File: config.mk
export PLATFORM = ihp-sg13g2
export DESIGN_NAME = mips_mc_controller
export DESIGN_NICKNAME = d
export VERILOG_FILES = /design/src/rtl/mips_mc_controller_pkg.sv /design/src/rtl/mips_aludec.sv /design/src/rtl/mips_mc_controller.sv
export SDC_FILE = /design/constraint.sdc
export NUM_CORES = 1
export LEC_CHECK = 0
export BUFFER_PORTS_ARGS = -buffer_cell sg13g2_buf_2
export CAP_MARGIN = 20
export CORE_MARGIN = 24
export CORE_UTILIZATION = 50
export CTS_CLUSTER_SIZE = 6
export DETAILED_ROUTE_END_ITERATION = 8
export PLACE_DENSITY = 0.77
export SETUP_SLACK_MARGIN = 0.3
export SYNTH_ARGS = -nofsm -noshare
export SYNTH_HDL_FRONTEND = slang
export SYNTH_SLANG_ARGS = --single-unit
File: constraint.sdc
create_clock -name clk -period 1.5 [get_ports clk]
set_input_delay 0.15 -clock clk [delete_from_list [all_inputs] [get_ports clk]]
set_output_delay 0.15 -clock clk [all_outputs]
set_load 0.02 [all_outputs]
File: src/rtl/mips_mc_controller_pkg.sv
// -----------------------------------------------------------------------------
// mips_mc_controller_pkg
// Shared declarations for the MIPS control units:
//   - opcode_t / funct_t : instruction field encodings
//   - state_t            : multicycle controller FSM states (4-bit)
//   - aluop_t            : coarse ALU operation handed to the ALU decoder
//   - ALU_*              : 3-bit alucontrol encodings
//   - REGDST_*/MEMTOREG_*/ALUSRCB_*/PCSRC_* : datapath mux selects
//   - ctrl_t             : bundle of registered Moore control outputs
//   - op_supported()     : opcodes the multicycle controller can sequence
// -----------------------------------------------------------------------------
package mips_mc_controller_pkg;

  typedef enum logic [5:0] {
    OP_RTYPE  = 6'd0,
    OP_BLTGEZ = 6'd1,
    OP_J      = 6'd2,
    OP_JAL    = 6'd3,
    OP_BEQ    = 6'd4,
    OP_BNE    = 6'd5,
    OP_ADDI   = 6'd8,
    OP_ORI    = 6'd13,
    OP_LW     = 6'd35,
    OP_SW     = 6'd43
  } opcode_t;

  typedef enum logic [5:0] {
    FN_ADD = 6'd32,
    FN_SUB = 6'd34,
    FN_AND = 6'd36,
    FN_OR  = 6'd37,
    FN_XOR = 6'd38,
    FN_NOR = 6'd39,
    FN_SLT = 6'd42
  } funct_t;

  typedef enum logic [3:0] {
    S_FETCH  = 4'd0,
    S_DECODE = 4'd1,
    S_MEMADR = 4'd2,
    S_MEMRD  = 4'd3,
    S_MEMWB  = 4'd4,
    S_MEMWR  = 4'd5,
    S_RTEX   = 4'd6,
    S_ALUWB  = 4'd7,
    S_BEQ    = 4'd8,
    S_BNE    = 4'd9,
    S_IMMEX  = 4'd10,
    S_IMMWB  = 4'd11,
    S_JUMP   = 4'd12,
    S_JAL    = 4'd13
  } state_t;

  typedef enum logic [1:0] {
    ALUOP_ADD   = 2'd0,
    ALUOP_SUB   = 2'd1,
    ALUOP_FUNCT = 2'd2,
    ALUOP_OR    = 2'd3
  } aluop_t;

  localparam logic [2:0] ALU_AND = 3'b000;
  localparam logic [2:0] ALU_OR  = 3'b001;
  localparam logic [2:0] ALU_ADD = 3'b010;
  localparam logic [2:0] ALU_XOR = 3'b100;
  localparam logic [2:0] ALU_NOR = 3'b101;
  localparam logic [2:0] ALU_SUB = 3'b110;
  localparam logic [2:0] ALU_SLT = 3'b111;

  localparam logic [1:0] REGDST_RT = 2'b00;
  localparam logic [1:0] REGDST_RD = 2'b01;
  localparam logic [1:0] REGDST_RA = 2'b10;

  localparam logic [1:0] MEMTOREG_ALUOUT = 2'b00;
  localparam logic [1:0] MEMTOREG_MDR    = 2'b01;
  localparam logic [1:0] MEMTOREG_PC     = 2'b10;

  localparam logic [1:0] ALUSRCB_B      = 2'b00;
  localparam logic [1:0] ALUSRCB_FOUR   = 2'b01;
  localparam logic [1:0] ALUSRCB_IMM    = 2'b10;
  localparam logic [1:0] ALUSRCB_IMMSH2 = 2'b11;

  localparam logic [1:0] PCSRC_ALU    = 2'b00;
  localparam logic [1:0] PCSRC_ALUOUT = 2'b01;
  localparam logic [1:0] PCSRC_JUMP   = 2'b10;

  typedef struct packed {
    logic       iord;
    logic       memwrite;
    logic       irwrite;
    logic [1:0] regdst;
    logic [1:0] memtoreg;
    logic       regwrite;
    logic       alusrca;
    logic [1:0] alusrcb;
    logic       zeroext;
    logic [1:0] pcsrc;
    logic       pcwrite;
    logic       branch;
    logic       bne_sel;
    aluop_t     aluop;
  } ctrl_t;

  // Opcodes that DECODE dispatches to an execution sequence.
  function automatic logic op_supported(opcode_t op);
    logic ok;
    case (op)
      OP_RTYPE, OP_J, OP_JAL, OP_BEQ, OP_BNE,
      OP_ADDI, OP_ORI, OP_LW, OP_SW: ok = 1'b1;
      default:                       ok = 1'b0;
    endcase
    return ok;
  endfunction

endpackage

File: src/rtl/mips_aludec.sv
// -----------------------------------------------------------------------------
// mips_aludec
// Combinational ALU decoder shared by the single-cycle, multicycle and
// pipelined MIPS controllers.
//   aluop_i      : coarse operation chosen by the controller
//   funct_i      : instr[5:0], consulted only when aluop_i = ALUOP_FUNCT
//   alucontrol_o : 3-bit ALU operation
// Unknown function codes fall back to ADD rather than trapping.
// -----------------------------------------------------------------------------
module mips_aludec
  import mips_mc_controller_pkg::*;
(
  input  aluop_t      aluop_i,
  input  funct_t      funct_i,
  output logic [2:0]  alucontrol_o
);

  // ALU operation from aluop, refined by funct for R-type.
  always_comb begin
    alucontrol_o = ALU_ADD;
    case (aluop_i)
      ALUOP_ADD: alucontrol_o = ALU_ADD;
      ALUOP_SUB: alucontrol_o = ALU_SUB;
      ALUOP_OR:  alucontrol_o = ALU_OR;
      ALUOP_FUNCT: begin
        case (funct_i)
          FN_ADD:  alucontrol_o = ALU_ADD;
          FN_SUB:  alucontrol_o = ALU_SUB;
          FN_AND:  alucontrol_o = ALU_AND;
          FN_OR:   alucontrol_o = ALU_OR;
          FN_XOR:  alucontrol_o = ALU_XOR;
          FN_NOR:  alucontrol_o = ALU_NOR;
          FN_SLT:  alucontrol_o = ALU_SLT;
          default: alucontrol_o = ALU_ADD;
        endcase
      end
      default: alucontrol_o = ALU_ADD;
    endcase
  end

endmodule

File: src/rtl/mips_mc_controller.sv
// -----------------------------------------------------------------------------
// mips_mc_controller
// Multicycle MIPS control unit. A Moore FSM sequences each instruction and
// drives the datapath enables and mux selects.
// Ports:
//   clk, reset            : rising-edge clock, async active-high reset
//   opcode, funct, zero   : instr[31:26], instr[5:0], ALU zero flag
//   pcen                  : pcwrite | (branch & (zero ^ bne_sel))
//   iord, memwrite        : memory address select / write strobe
//   irwrite               : instruction register load
//   regdst, memtoreg,
//   regwrite              : register file write port controls
//   alusrca, alusrcb,
//   zeroext, alucontrol   : ALU operand selects and operation
//   pcsrc                 : next-PC select
//   illegal_op            : one-cycle pulse after DECODE of an unsupported opcode
//   state_o               : current FSM state (debug)
// Control outputs are registered: they are computed from the next state, so
// they reflect the current state without a decode stage after the flops.
// Only alucontrol (funct in RTEX) and pcen (zero in BEQ/BNE) see live inputs.
// -----------------------------------------------------------------------------
module mips_mc_controller
  import mips_mc_controller_pkg::*;
#(
  parameter bit TRAP_ILLEGAL = 1'b1
) (
  input  logic        clk,
  input  logic        reset,
  input  opcode_t     opcode,
  input  funct_t      funct,
  input  logic        zero,
  output logic        pcen,
  output logic        iord,
  output logic        memwrite,
  output logic        irwrite,
  output logic [1:0]  regdst,
  output logic [1:0]  memtoreg,
  output logic        regwrite,
  output logic        alusrca,
  output logic [1:0]  alusrcb,
  output logic        zeroext,
  output logic [1:0]  pcsrc,
  output logic [2:0]  alucontrol,
  output logic        illegal_op,
  output logic [3:0]  state_o
);

  state_t  state_q, state_d;
  opcode_t op_q, op_d;
  ctrl_t   ctrl_q;
  logic    illegal_q, illegal_d;

  // Control values for a state. op is the opcode captured at DECODE; it
  // separates ADDI from ORI without trusting the live instruction bus.
  function automatic ctrl_t ctrl_for(state_t s, opcode_t op);
    ctrl_t c;
    c          = '0;
    c.regdst   = REGDST_RT;
    c.memtoreg = MEMTOREG_ALUOUT;
    c.alusrcb  = ALUSRCB_B;
    c.pcsrc    = PCSRC_ALU;
    c.aluop    = ALUOP_ADD;
    case (s)
      S_FETCH: begin
        c.irwrite = 1'b1;
        c.pcwrite = 1'b1;
        c.alusrcb = ALUSRCB_FOUR;
      end
      // Branch target is precomputed into ALUOut while registers are read.
      S_DECODE: c.alusrcb = ALUSRCB_IMMSH2;
      S_MEMADR: begin
        c.alusrca = 1'b1;
        c.alusrcb = ALUSRCB_IMM;
      end
      S_MEMRD: c.iord = 1'b1;
      S_MEMWB: begin
        c.memtoreg = MEMTOREG_MDR;
        c.regwrite = 1'b1;
      end
      S_MEMWR: begin
        c.iord     = 1'b1;
        c.memwrite = 1'b1;
      end
      S_RTEX: begin
        c.alusrca = 1'b1;
        c.aluop   = ALUOP_FUNCT;
      end
      S_ALUWB: begin
        c.regdst   = REGDST_RD;
        c.regwrite = 1'b1;
      end
      S_BEQ, S_BNE: begin
        c.alusrca = 1'b1;
        c.aluop   = ALUOP_SUB;
        c.branch  = 1'b1;
        c.pcsrc   = PCSRC_ALUOUT;
        c.bne_sel = (s == S_BNE);
      end
      S_IMMEX: begin
        c.alusrca = 1'b1;
        c.alusrcb = ALUSRCB_IMM;
        if (op == OP_ORI) begin
          c.aluop   = ALUOP_OR;
          c.zeroext = 1'b1;
        end else begin
          c.aluop   = ALUOP_ADD;
          c.zeroext = 1'b0;
        end
      end
      S_IMMWB: c.regwrite = 1'b1;
      S_JUMP: begin
        c.pcsrc   = PCSRC_JUMP;
        c.pcwrite = 1'b1;
      end
      // PC already holds PC+4 from FETCH, so it is the link value.
      S_JAL: begin
        c.pcsrc    = PCSRC_JUMP;
        c.pcwrite  = 1'b1;
        c.regdst   = REGDST_RA;
        c.memtoreg = MEMTOREG_PC;
        c.regwrite = 1'b1;
      end
      default: c.irwrite = 1'b0;
    endcase
    return c;
  endfunction

  // Next-state logic.
  always_comb begin
    state_d = state_q;
    case (state_q)
      S_FETCH: state_d = S_DECODE;
      S_DECODE: begin
        case (opcode)
          OP_LW, OP_SW:    state_d = S_MEMADR;
          OP_RTYPE:        state_d = S_RTEX;
          OP_BEQ:          state_d = S_BEQ;
          OP_BNE:          state_d = S_BNE;
          OP_ADDI, OP_ORI: state_d = S_IMMEX;
          OP_J:            state_d = S_JUMP;
          OP_JAL:          state_d = S_JAL;
          default:         state_d = S_FETCH;
        endcase
      end
      S_MEMADR: begin
        if (op_q == OP_LW) begin
          state_d = S_MEMRD;
        end else begin
          state_d = S_MEMWR;
        end
      end
      S_MEMRD: state_d = S_MEMWB;
      S_RTEX:  state_d = S_ALUWB;
      S_IMMEX: state_d = S_IMMWB;
      default: state_d = S_FETCH;
    endcase
  end

  // Opcode capture and illegal-opcode detection, both at DECODE.
  always_comb begin
    op_d      = op_q;
    illegal_d = 1'b0;
    if (state_q == S_DECODE) begin
      op_d      = opcode;
      illegal_d = TRAP_ILLEGAL & ~op_supported(opcode);
    end else begin
      op_d      = op_q;
      illegal_d = 1'b0;
    end
  end

  // State, held opcode and registered control outputs.
  always_ff @(posedge clk or posedge reset) begin
    if (reset) begin
      state_q   <= S_FETCH;
      op_q      <= OP_RTYPE;
      ctrl_q    <= ctrl_for(S_FETCH, OP_RTYPE);
      illegal_q <= 1'b0;
    end else begin
      state_q   <= state_d;
      op_q      <= op_d;
      ctrl_q    <= ctrl_for(state_d, op_d);
      illegal_q <= illegal_d;
    end
  end

  mips_aludec u_aludec (
    .aluop_i      (ctrl_q.aluop),
    .funct_i      (funct),
    .alucontrol_o (alucontrol)
  );

  // BNE inverts the sense of zero; outside branch states branch=0 masks it.
  assign pcen       = ctrl_q.pcwrite | (ctrl_q.branch & (zero ^ ctrl_q.bne_sel));
  assign iord       = ctrl_q.iord;
  assign memwrite   = ctrl_q.memwrite;
  assign irwrite    = ctrl_q.irwrite;
  assign regdst     = ctrl_q.regdst;
  assign memtoreg   = ctrl_q.memtoreg;
  assign regwrite   = ctrl_q.regwrite;
  assign alusrca    = ctrl_q.alusrca;
  assign alusrcb    = ctrl_q.alusrcb;
  assign zeroext    = ctrl_q.zeroext;
  assign pcsrc      = ctrl_q.pcsrc;
  assign illegal_op = illegal_q;
  assign state_o    = state_q;

endmodule
==> results.cfg, run 1 <==
[detailed_routing]
ant_nets = 0
first_pass_iters = 4
route.detailed.drc = 0
vias = 1134
wire_per_inst_um = 24.72
drtIter0Drc = 83
vias_per_cell = 6.000
wl_mm = 4.673

[cts]
cts.sinks = 28
clock_path_buffers = 2
cts_buffers = 5
clock_latency_ps = 190
cts_root_buf = buf_4
hold_buffers = 0
clk_pin_slew_ps = 40
cts_tree = built
htreeDepth = 2

[pwr]
internal_power_mw = 1.590
power_density_nw_per_um2 = 705.9
leakage_nw = 116.2
ir_worst_vdd_v = 0.003403
power.net_switching_uw = 463.4
swShare = 0.2257
power_mw = 2.053
clockPowerShare = 0.128
pwr-share-comb = 0.234
seq_power_share = 0.638

[timing]
skew_ps = 1.983
tns_ps = 0
slew_headroom = 0.9009
period_needed_ps = 1097
hold_viol_final = 0
timing.fmax_ghz = 0.9118
drv_fanout = 0
fin_crit_sh = 0.7311
final_max_slew_viol_count = 0
rsz0062_at_grt = no
setup_viol = 0
worst_pin_slew_ps = 248.4

[placed_design]
dp_hpwl_mm = 3.702
routabilityCongestion = 0.5131
port_buffers = 37

[hold_path]
holdPathEnd = pcsrc[1]
hold_path_class = in2reg
worstHoldStart = opcode[2]
hold_depth = 2

[yosys]
synth_cells = 143
syn_area_per_cell_sq_um = 17.22
synth_area_leaders = dfrbpq_1 56%, o21ai_1 4.4%, nor2_1 3.8%
synth_top_area_share = 0.5571
yosysWarnings = 1
syn_area_sq_um = 2462
synth_seq_cells = 28
syn-num-nets = 158
synth_most_common_cell = dfrbpq_1
yosys_most_used_dff = dfrbpq_1
synth.distinct_cells = 25
synth_common_cells = 28 x dfrbpq_1, 13 x nor2_1, 12 x inv_1, 12 x o21ai_1
ys_seq_area_frac = 0.5571
yosysTopAreaCell = dfrbpq_1

[floorplanning]
boundaryPins = 38
taps = 0
die_w_um = 118.2
start_util = 0.5467
die_area_sq_um = 13970
core_sq_um = 4503
rows = 17
dieHeight_um = 118.2

[critical_path]
cp-end-kind = register
crit_type = reg2reg
cp_slowest_cell = dfrbpq_1
ff2ff_path_depth = 7
critPathMaxFanout = 8
rrSetupSlack_ps = 400
cp-start-kind = register
crit_top_cell = buf_1
critical_path.max_stage_delay_ps = 250
timing.rr.start = state_o[1]
cp_data_required_time_ps = 1580
cp_cell_sequence = nor3_2 -> buf_1 -> nand3b_1 -> a21o_1 -> nand3_1 -> buf_1 -> o21ai_1
rr_endpoint = alusrca
arrival_ps = 1170

[global_routing]
grt_max_degree = 9
use_metal2 = 0.1175
grt_pass1_wl_mm = 7.200
grt_use_metal3 = 0.07680
grt_usage = 0.04740
top_usage_layer = Metal2
globalRoute.totalOverflow = 0
grt_antenna_before_repair = 0
grt_pass1_vias = 1122
use_metal4 = 0

[cells_and_area]
n_antenna_cell = 0
final_nets = 206
drive_gt1_frac = 0.2646
n_fill_cell = 231
syn2layout_area_growth_pct = 18.13

[job]
maxCapViolations = 0

[run_status]
status = finished clean
-- power by group through the flow --
stage	combinational [mW]	clock (mW)	sequential (mW)
floorplan	0.295	0	1.33
global placement	0.451	0	1.32
detailed placement	0.456	0	1.32
CTS	0.471	0.274	1.31
global route	0.534	0.298	1.32
finish	0.480	0.263	1.31
-- how the worst max path moves through the flow --
stage                     slack, ps        from   endpoint  cells after the start
after floorplan                 350  state_o[3]    alusrca                      6
after global placement          200   opcode[2]  ctrl_q[4]                      7
after detailed placement        160   opcode[2]  ctrl_q[4]                      7
after CTS                       300     op_q[2]  ctrl_q[4]                      5
after global routing            300  state_o[3]  ctrl_q[2]                      7
final                           400  state_o[1]    alusrca                      7
-- cells in the final DEF, fill, tap and decap left out, types with 5 or more instances in the layout --
master	count
o21ai_1	12
nand3_1	7
nor3_1	5
buf_2	40
nand2b_1	6
buf_1	12
nand2_1	6
inv_1	12
nor2_1	13
buf_4	5
nor2b_1	6
a21oi_1	8
dfrbpq_1	28
-- flip-flops by register name, indices dropped and copies added (netlist names) --
| signal | count |
|---|---|
| alusrca | 1 |
| alusrcb | 2 |
| ctrl_q | 4 |
| illegal_op | 1 |
| iord | 1 |
| irwrite | 1 |
| memtoreg | 2 |
| memwrite | 1 |
| op_q | 6 |
| pcsrc | 2 |
| regdst | 1 |
| regwrite | 1 |
| state_o | 4 |
| zeroext | 1 |
-- cell type report --
cell class	count	area [sq um]	area share
timing repair buffer	52	450.0	0.1547
multi-input combinational	92	948.9	0.3263
sequential	28	1372	0.4716
inverter	12	65.32	0.02246
clock buffer	5	72.58	0.02495
-- cell families (layout without fill, tap and decap cells) --
group / Yosys count / after routing / synth area share
buf+inv: 23 / 69 / 0.06853
simple gates: 62 / 62 / 0.2388
xor+xnor: 4 / 4 / 0.02358
flops: 28 / 28 / 0.5571
mux: 4 / 4 / 0.02948
compound gates: 22 / 22 / 0.08254
-- critical path: cells and delay by family (launching register included) --
| kind | cells | cell delay, ps |
|---|---|---|
| and+or+nand+nor | 3 | 290 |
| AOI/OAI and AO/OA | 2 | 200 |
| DFF | 1 | 250 |
| buffers and inverters | 2 | 240 |
-- through the flow --
step / area (sq um) / instances / hold slack (ps) / worst slack [ps] / utilization
after detailed placement: 2754 / 177 / 274.9 / 157.8 / 0.6116
after floorplan: 2462 / 143 / 216.2 / 353.0 / -
final: 2908 / 189 / 141.2 / 403.3 / 0.6459
after global placement: 2754 / 177 / 273.6 / 203.6 / 0.6116
after global routing: 2908 / 189 / 131.0 / 303.3 / 0.6459
after CTS: 2859 / 184 / 130.4 / 302.3 / 0.6350
-- metal layers --
metal	vias up	wire length, um
Metal1	594	-
Metal2	508	2483
Metal3	32	2055
Metal4	0	134
Metal5	-	0
-- repair_timing --
action,CTS,global route
setup buffers,2,5
hold endpoints to repair,0,0
setup endpoints to repair,7,9
gates resized for setup,2,2
pin swaps,1,3
gates cloned,0,0
Note: power is estimated with default switching activity, not from simulation.
==> run 2: changes to the inputs <==
Settings changed: CORE_UTILIZATION 50 to 47, PLACE_DENSITY 0.77 to 0.76.
Clock period 1.5 ns to 1 ns, I/O delays scaled along.
==> run 2 against run 1 <==
Net effect:
- the run now ends with negative setup slack unresolved
- cell count grew 27%
- critical endpoint is now pcsrc[0]
- sequential power up 51%
- core utilization up 11 points
- non-clock buffer count is 49 higher
- via count is 26% higher
- worst hold slack worse by 15 ps
- register-to-register slack got worse by 560 ps
==> results.cfg, run 2 (synthesis results as in run 1) <==
[cts]
clk_pin_slew_ps = 50
htreeDepth = 2
clock_latency_ps = 190
hold_buffers = 0
clock_path_buffers = 2
cts_buffers = 5
cts.sinks = 28
cts_root_buf = buf_4
cts_tree = built

[run_status]
violations = negative setup slack
status = finished with violations

[pwr]
seq_power_share = 0.523
ir_worst_vdd_v = 0.01001
power.net_switching_uw = 903.3
swShare = 0.2390
leakage_nw = 109.0
clockPowerShare = 0.113
internal_power_mw = 2.876
power_density_nw_per_um2 = 1023
pwr-share-comb = 0.364
power_mw = 3.779

[cells_and_area]
instances_no_fill = 240
drive_gt1_frac = 0.3958
largest_register = op_q
final_nets = 255
largest_register_ffs = 6
mostFrequentLayoutCell = buf_2
syn2layout_area_growth_pct = 50.11
layout_common_cells = 46 x buf_2, 40 x buf_1, 22 x dfrbpq_1, 12 x o21ai_1, 12 x buf_8
n_antenna_cell = 0

[global_routing]
grt_pass1_wl_mm = 8.985
grt_antenna_before_repair = 0
grt_use_metal3 = 0.07893
use_metal2 = 0.1581
grt_usage = 0.05688
use_metal4 = 0
grt_max_degree = 9
top_usage_layer = Metal2
grt_pass1_vias = 1380
globalRoute.totalOverflow = 0

[detailed_routing]
drtIter0Drc = 133
vias_per_cell = 5.963
wire_per_inst_um = 26.66
ant_nets = 0
route.detailed.drc = 0
vias = 1431
first_pass_iters = 4
wl_mm = 6.398

[critical_path]
cp-start-kind = register
critPathMaxFanout = 4
arrival_ps = 1240
timing.rr.start = state_o[0]
crit_start = state_o[0]
cp-end-kind = register
cp_data_required_time_ps = 1080
crit_type = reg2reg

[timing]
fin_crit_sh = 1.161
hold_viol_final = 0
worst_pin_slew_ps = 236.0
skew_ps = 6.453
period_needed_ps = 1161
timing.fmax_ghz = 0.8615
slew_headroom = 0.9059
final_max_slew_viol_count = 0
rsz0062_at_grt = yes
setup_ws_ps = -160.8
holdWs_ps = 126.6
setup_viol = 16
drv_fanout = 0

[floorplanning]
rows = 18
die_w_um = 120.4
taps = 0
boundaryPins = 38
start_util = 0.5026
core_sq_um = 4899
die_area_sq_um = 14490
dieHeight_um = 120.4

[hold_path]
hold_path_class = in2async

[placed_design]
port_buffers = 37
routabilityCongestion = 0.5667
dp_hpwl_mm = 4.357
dp_cells = 203

[job]
maxCapViolations = 0
[run 2: cell types whose count changed in the layout (fill, tap and decap cells not counted), moves of 6 or more]
cell      before  now
buf_1         12   40
buf_8          0   12
buf_2         40   46
dfrbpq_1      28   22
dfrbpq_2       0    6
[run 2: power by group through the flow]
stage	clock, mW	combinational [mW]	sequential (mW)
2_1_floorplan	0	0.497	2.01
3_3_place_gp	0	0.800	1.99
3_5_place_dp	0	0.831	1.99
4_1_cts	0.434	1.11	1.97
5_1_grt	0.469	1.49	1.99
6_report	0.426	1.38	1.98
[run 2: final timing paths]
kind | endpoint | slack [ps] | cells past startpoint
setup / recovery | pcsrc[0] | -160 | 8
hold / removal | ctrl_q[0] | 130 | 2
setup reg to reg | pcsrc[0] | -160 | 8
hold reg to reg | op_q[1] | 310 | 2
max in group asynchronous | state_o[0] | 580 | 3
min in group clk | op_q[4] | 130 | 2
[run 2: per-stage QoR]
| stage | worst slack [ps] | setup TNS [ps] | utilization | cell area (sq um) |
|---|---|---|---|---|
| finish | -160.8 | -1253 | 0.7544 | 3696 |
| global route | -289.7 | -3011 | 0.7544 | 3696 |
| CTS | -24.90 | -65.60 | 0.6978 | 3418 |
| detailed placement | -81.05 | -341.0 | 0.6119 | 2997 |
| global placement | -23.32 | -23.32 | 0.6119 | 2997 |
| floorplan | -106.9 | -380.7 | - | 2522 |
[run 2: what timing repair did]
action,4_1_cts,5_1_grt
setup endpoints to repair,36,36
pin swaps,12,10
gates resized for setup,30,28
setup buffers,16,14
[run 2: routing by layer]
metal	part of all wire	wire length, um
Metal3	0.40	2534
Metal2	0.54	3462
Metal4	0.063	401
Metal5	0	0
[run 2: critical path: stages, from the launching register on]
cell	delay [ps]
dfrbpq_2	220
buf_8	100
buf_16	70
nor2b_2	60
nand3_1	150
o21ai_1	150
nand2b_1	150
buf_1	100
nor2_2	50
[run 2: final cells by class]
class	instances	area [sq um]
flip-flops and latches	28	1383
fillers	206	1203
repair buffers	101	1141
multi-input cells	92	1016
clock buffers	7	87.09
inverters	12	68.95
==> run 3: changes to the inputs <==
Settings changed: SETUP_SLACK_MARGIN 0.3 to 0.1.
==> run 3 against run 2 <==
Net effect:
- the flow still finishes with violations (negative setup slack)
- non-clock buffer count fell by 5
- register-to-register slack improved by 120 ps
- sequential power is essentially flat
- clock power up 2%
- clock-buffer cell count increased by 1
- maximum frequency up 11%
- sequential share of layout area grew 3.6 points
- clock skew is 3.8 ps lower
- die area unchanged
- sequential cell count did not move
- setup slack gained 120 ps
- routed wire length shrank 14%
- critical endpoint is now ctrl_q[2]
- largest cell class unchanged
==> results.cfg, run 3 (synthesis results as in run 1) <==
[run_status]
status = finished with violations
violations = negative setup slack

[cts]
cts.sinks = 28
hold_buffers = 0
cts_root_buf = buf_4
cts_buffers = 5
clock_latency_ps = 190
htreeDepth = 2
clk_pin_slew_ps = 50
clock_path_buffers = 2
cts_tree = built

[timing]
setup_viol = 7
final_max_slew_viol_count = 0
setup_ws_ps = -42.27
rsz0062_at_grt = yes
hold_viol_final = 0
fin_crit_sh = 1.042
worst_pin_slew_ps = 222.6
skew_ps = 2.678
slew_headroom = 0.9112
drv_fanout = 0
period_needed_ps = 1042
timing.fmax_ghz = 0.9594

[critical_path]
cp-end-kind = register
arrival_ps = 1110
crit_type = reg2reg
cp-start-kind = register
timing.rr.start = state_o[1]
critPathMaxFanout = 7
crit_start = state_o[1]
cp_data_required_time_ps = 1060

[placed_design]
routabilityCongestion = 0.5845
dpl-instance-area_sq_um = 3034
dp_cells = 210
dp_hpwl_mm = 4.291
port_buffers = 37

[detailed_routing]
vias = 1347
first_pass_iters = 4
wl_mm = 5.515
ant_nets = 0
wire_per_inst_um = 23.37
vias_per_cell = 5.708
route.detailed.drc = 0
drtIter0Drc = 95

[cells_and_area]
largest_register = op_q
instances_no_fill = 236
n_antenna_cell = 0
final_nets = 250
drive_gt1_frac = 0.3263
layout_common_cells = 48 x buf_1, 47 x buf_2, 21 x dfrbpq_1
largest_register_ffs = 6
syn2layout_area_growth_pct = 37.07
design_area_sq_um = 3375
mostFrequentLayoutCell = buf_1

[global_routing]
grt_usage = 0.05279
top_usage_layer = Metal2
use_metal4 = 0
grt_pass1_wl_mm = 8.524
grt_pass1_vias = 1372
grt_use_metal3 = 0.07567
use_metal2 = 0.1436
grt_max_degree = 9
grt_antenna_before_repair = 0
globalRoute.totalOverflow = 0

[hold_path]
hold_path_class = in2reg
worstHoldStart = opcode[3]

[floorplanning]
die_area_sq_um = 14490
die_w_um = 120.4
rows = 18
taps = 0
start_util = 0.5026
boundaryPins = 38
core_sq_um = 4899
dieHeight_um = 120.4

[pwr]
power_density_nw_per_um2 = 1007
leakage_nw = 116.5
ir_worst_vdd_v = 0.003811

[job]
maxCapViolations = 0
==> run 3: cell types whose count changed in the layout (fill, tap and decap cells not counted), sizes merged <==
| cell | previous run | this run |
|---|---|---|
| buf | 108 | 104 |
==> run 3: layout make-up <==
type                            count  area (sq um)
Timing Repair Buffer               96         838.3
Multi-Input combinational cell     92         992.5
Fill cell                         237          1524
Inverter                           12         65.32
Sequential cell                    28          1384
Clock buffer                        8         94.35
==> run 3: power by group <==
part           total (mW)  internal (mW)  switching (mW)
logic               0.982          0.492           0.490
registers            1.98           1.89          0.0932
clock network       0.433          0.218           0.214
total                3.40           2.60           0.798
==> run 3: critical path, stage by stage, from the launching register on <==
cell and delay, ps:
dfrbpq_2 210, buf_4 110, nor2b_2 130, nand3_1 130, o21ai_1 80, buf_1 110
nand3b_1 80, nor2_1 70
==> run 3: path summary, 6_finish.rpt <==
| check | endpoint | slack (ps) | depth (start not counted) |
|---|---|---|---|
| worst max-delay path | ctrl_q[2] | -40 | 7 |
| worst min-delay path | op_q[3] | 190 | 3 |
| worst max register to register | ctrl_q[2] | -40 | 7 |
| worst min register to register | op_q[1] | 310 | 2 |
| max in group asynchronous | memwrite | 490 | 3 |
| min in group asynchronous | ctrl_q[4] | 210 | 2 |
==> run 3: repair_timing <==
item | CTS | global route
pin swaps | 12 | 4
setup buffers | 13 | 5
cloned | 0 | 0
endpoints found under the setup margin | 19 | 23
resized for setup | 18 | 9
==> run 3: through the flow <==
| stage | hold slack, ps | power (mW) | TNS [ps] | setup slack, ps | utilization |
|---|---|---|---|---|---|
| 2_1_floorplan | 166.2 | 2.455 | -388.4 | -108.2 | - |
| 3_3_place_gp | 274.9 | 2.751 | -115.8 | -42.64 | 0.6193 |
| 3_5_place_dp | 291.4 | 2.786 | -464.4 | -111.7 | 0.6193 |
| 4_1_cts | 180.9 | 3.367 | 0 | 3.265 | 0.6752 |
| 5_1_grt | 179.1 | 3.565 | -938.5 | -128.6 | 0.6889 |
| 6_report | 193.1 | 3.398 | -149.2 | -42.27 | 0.6889 |
==> run 3: metal layers <==
| metal | wire [um] | share of wire | vias to the layer above |
|---|---|---|---|
| Metal5 | 0 | 0 | - |
| Metal4 | 206 | 0.037 | 0 |
| Metal2 | 2992 | 0.54 | 620 |
| Metal1 | - | - | 682 |
| Metal3 | 2317 | 0.42 | 45 |
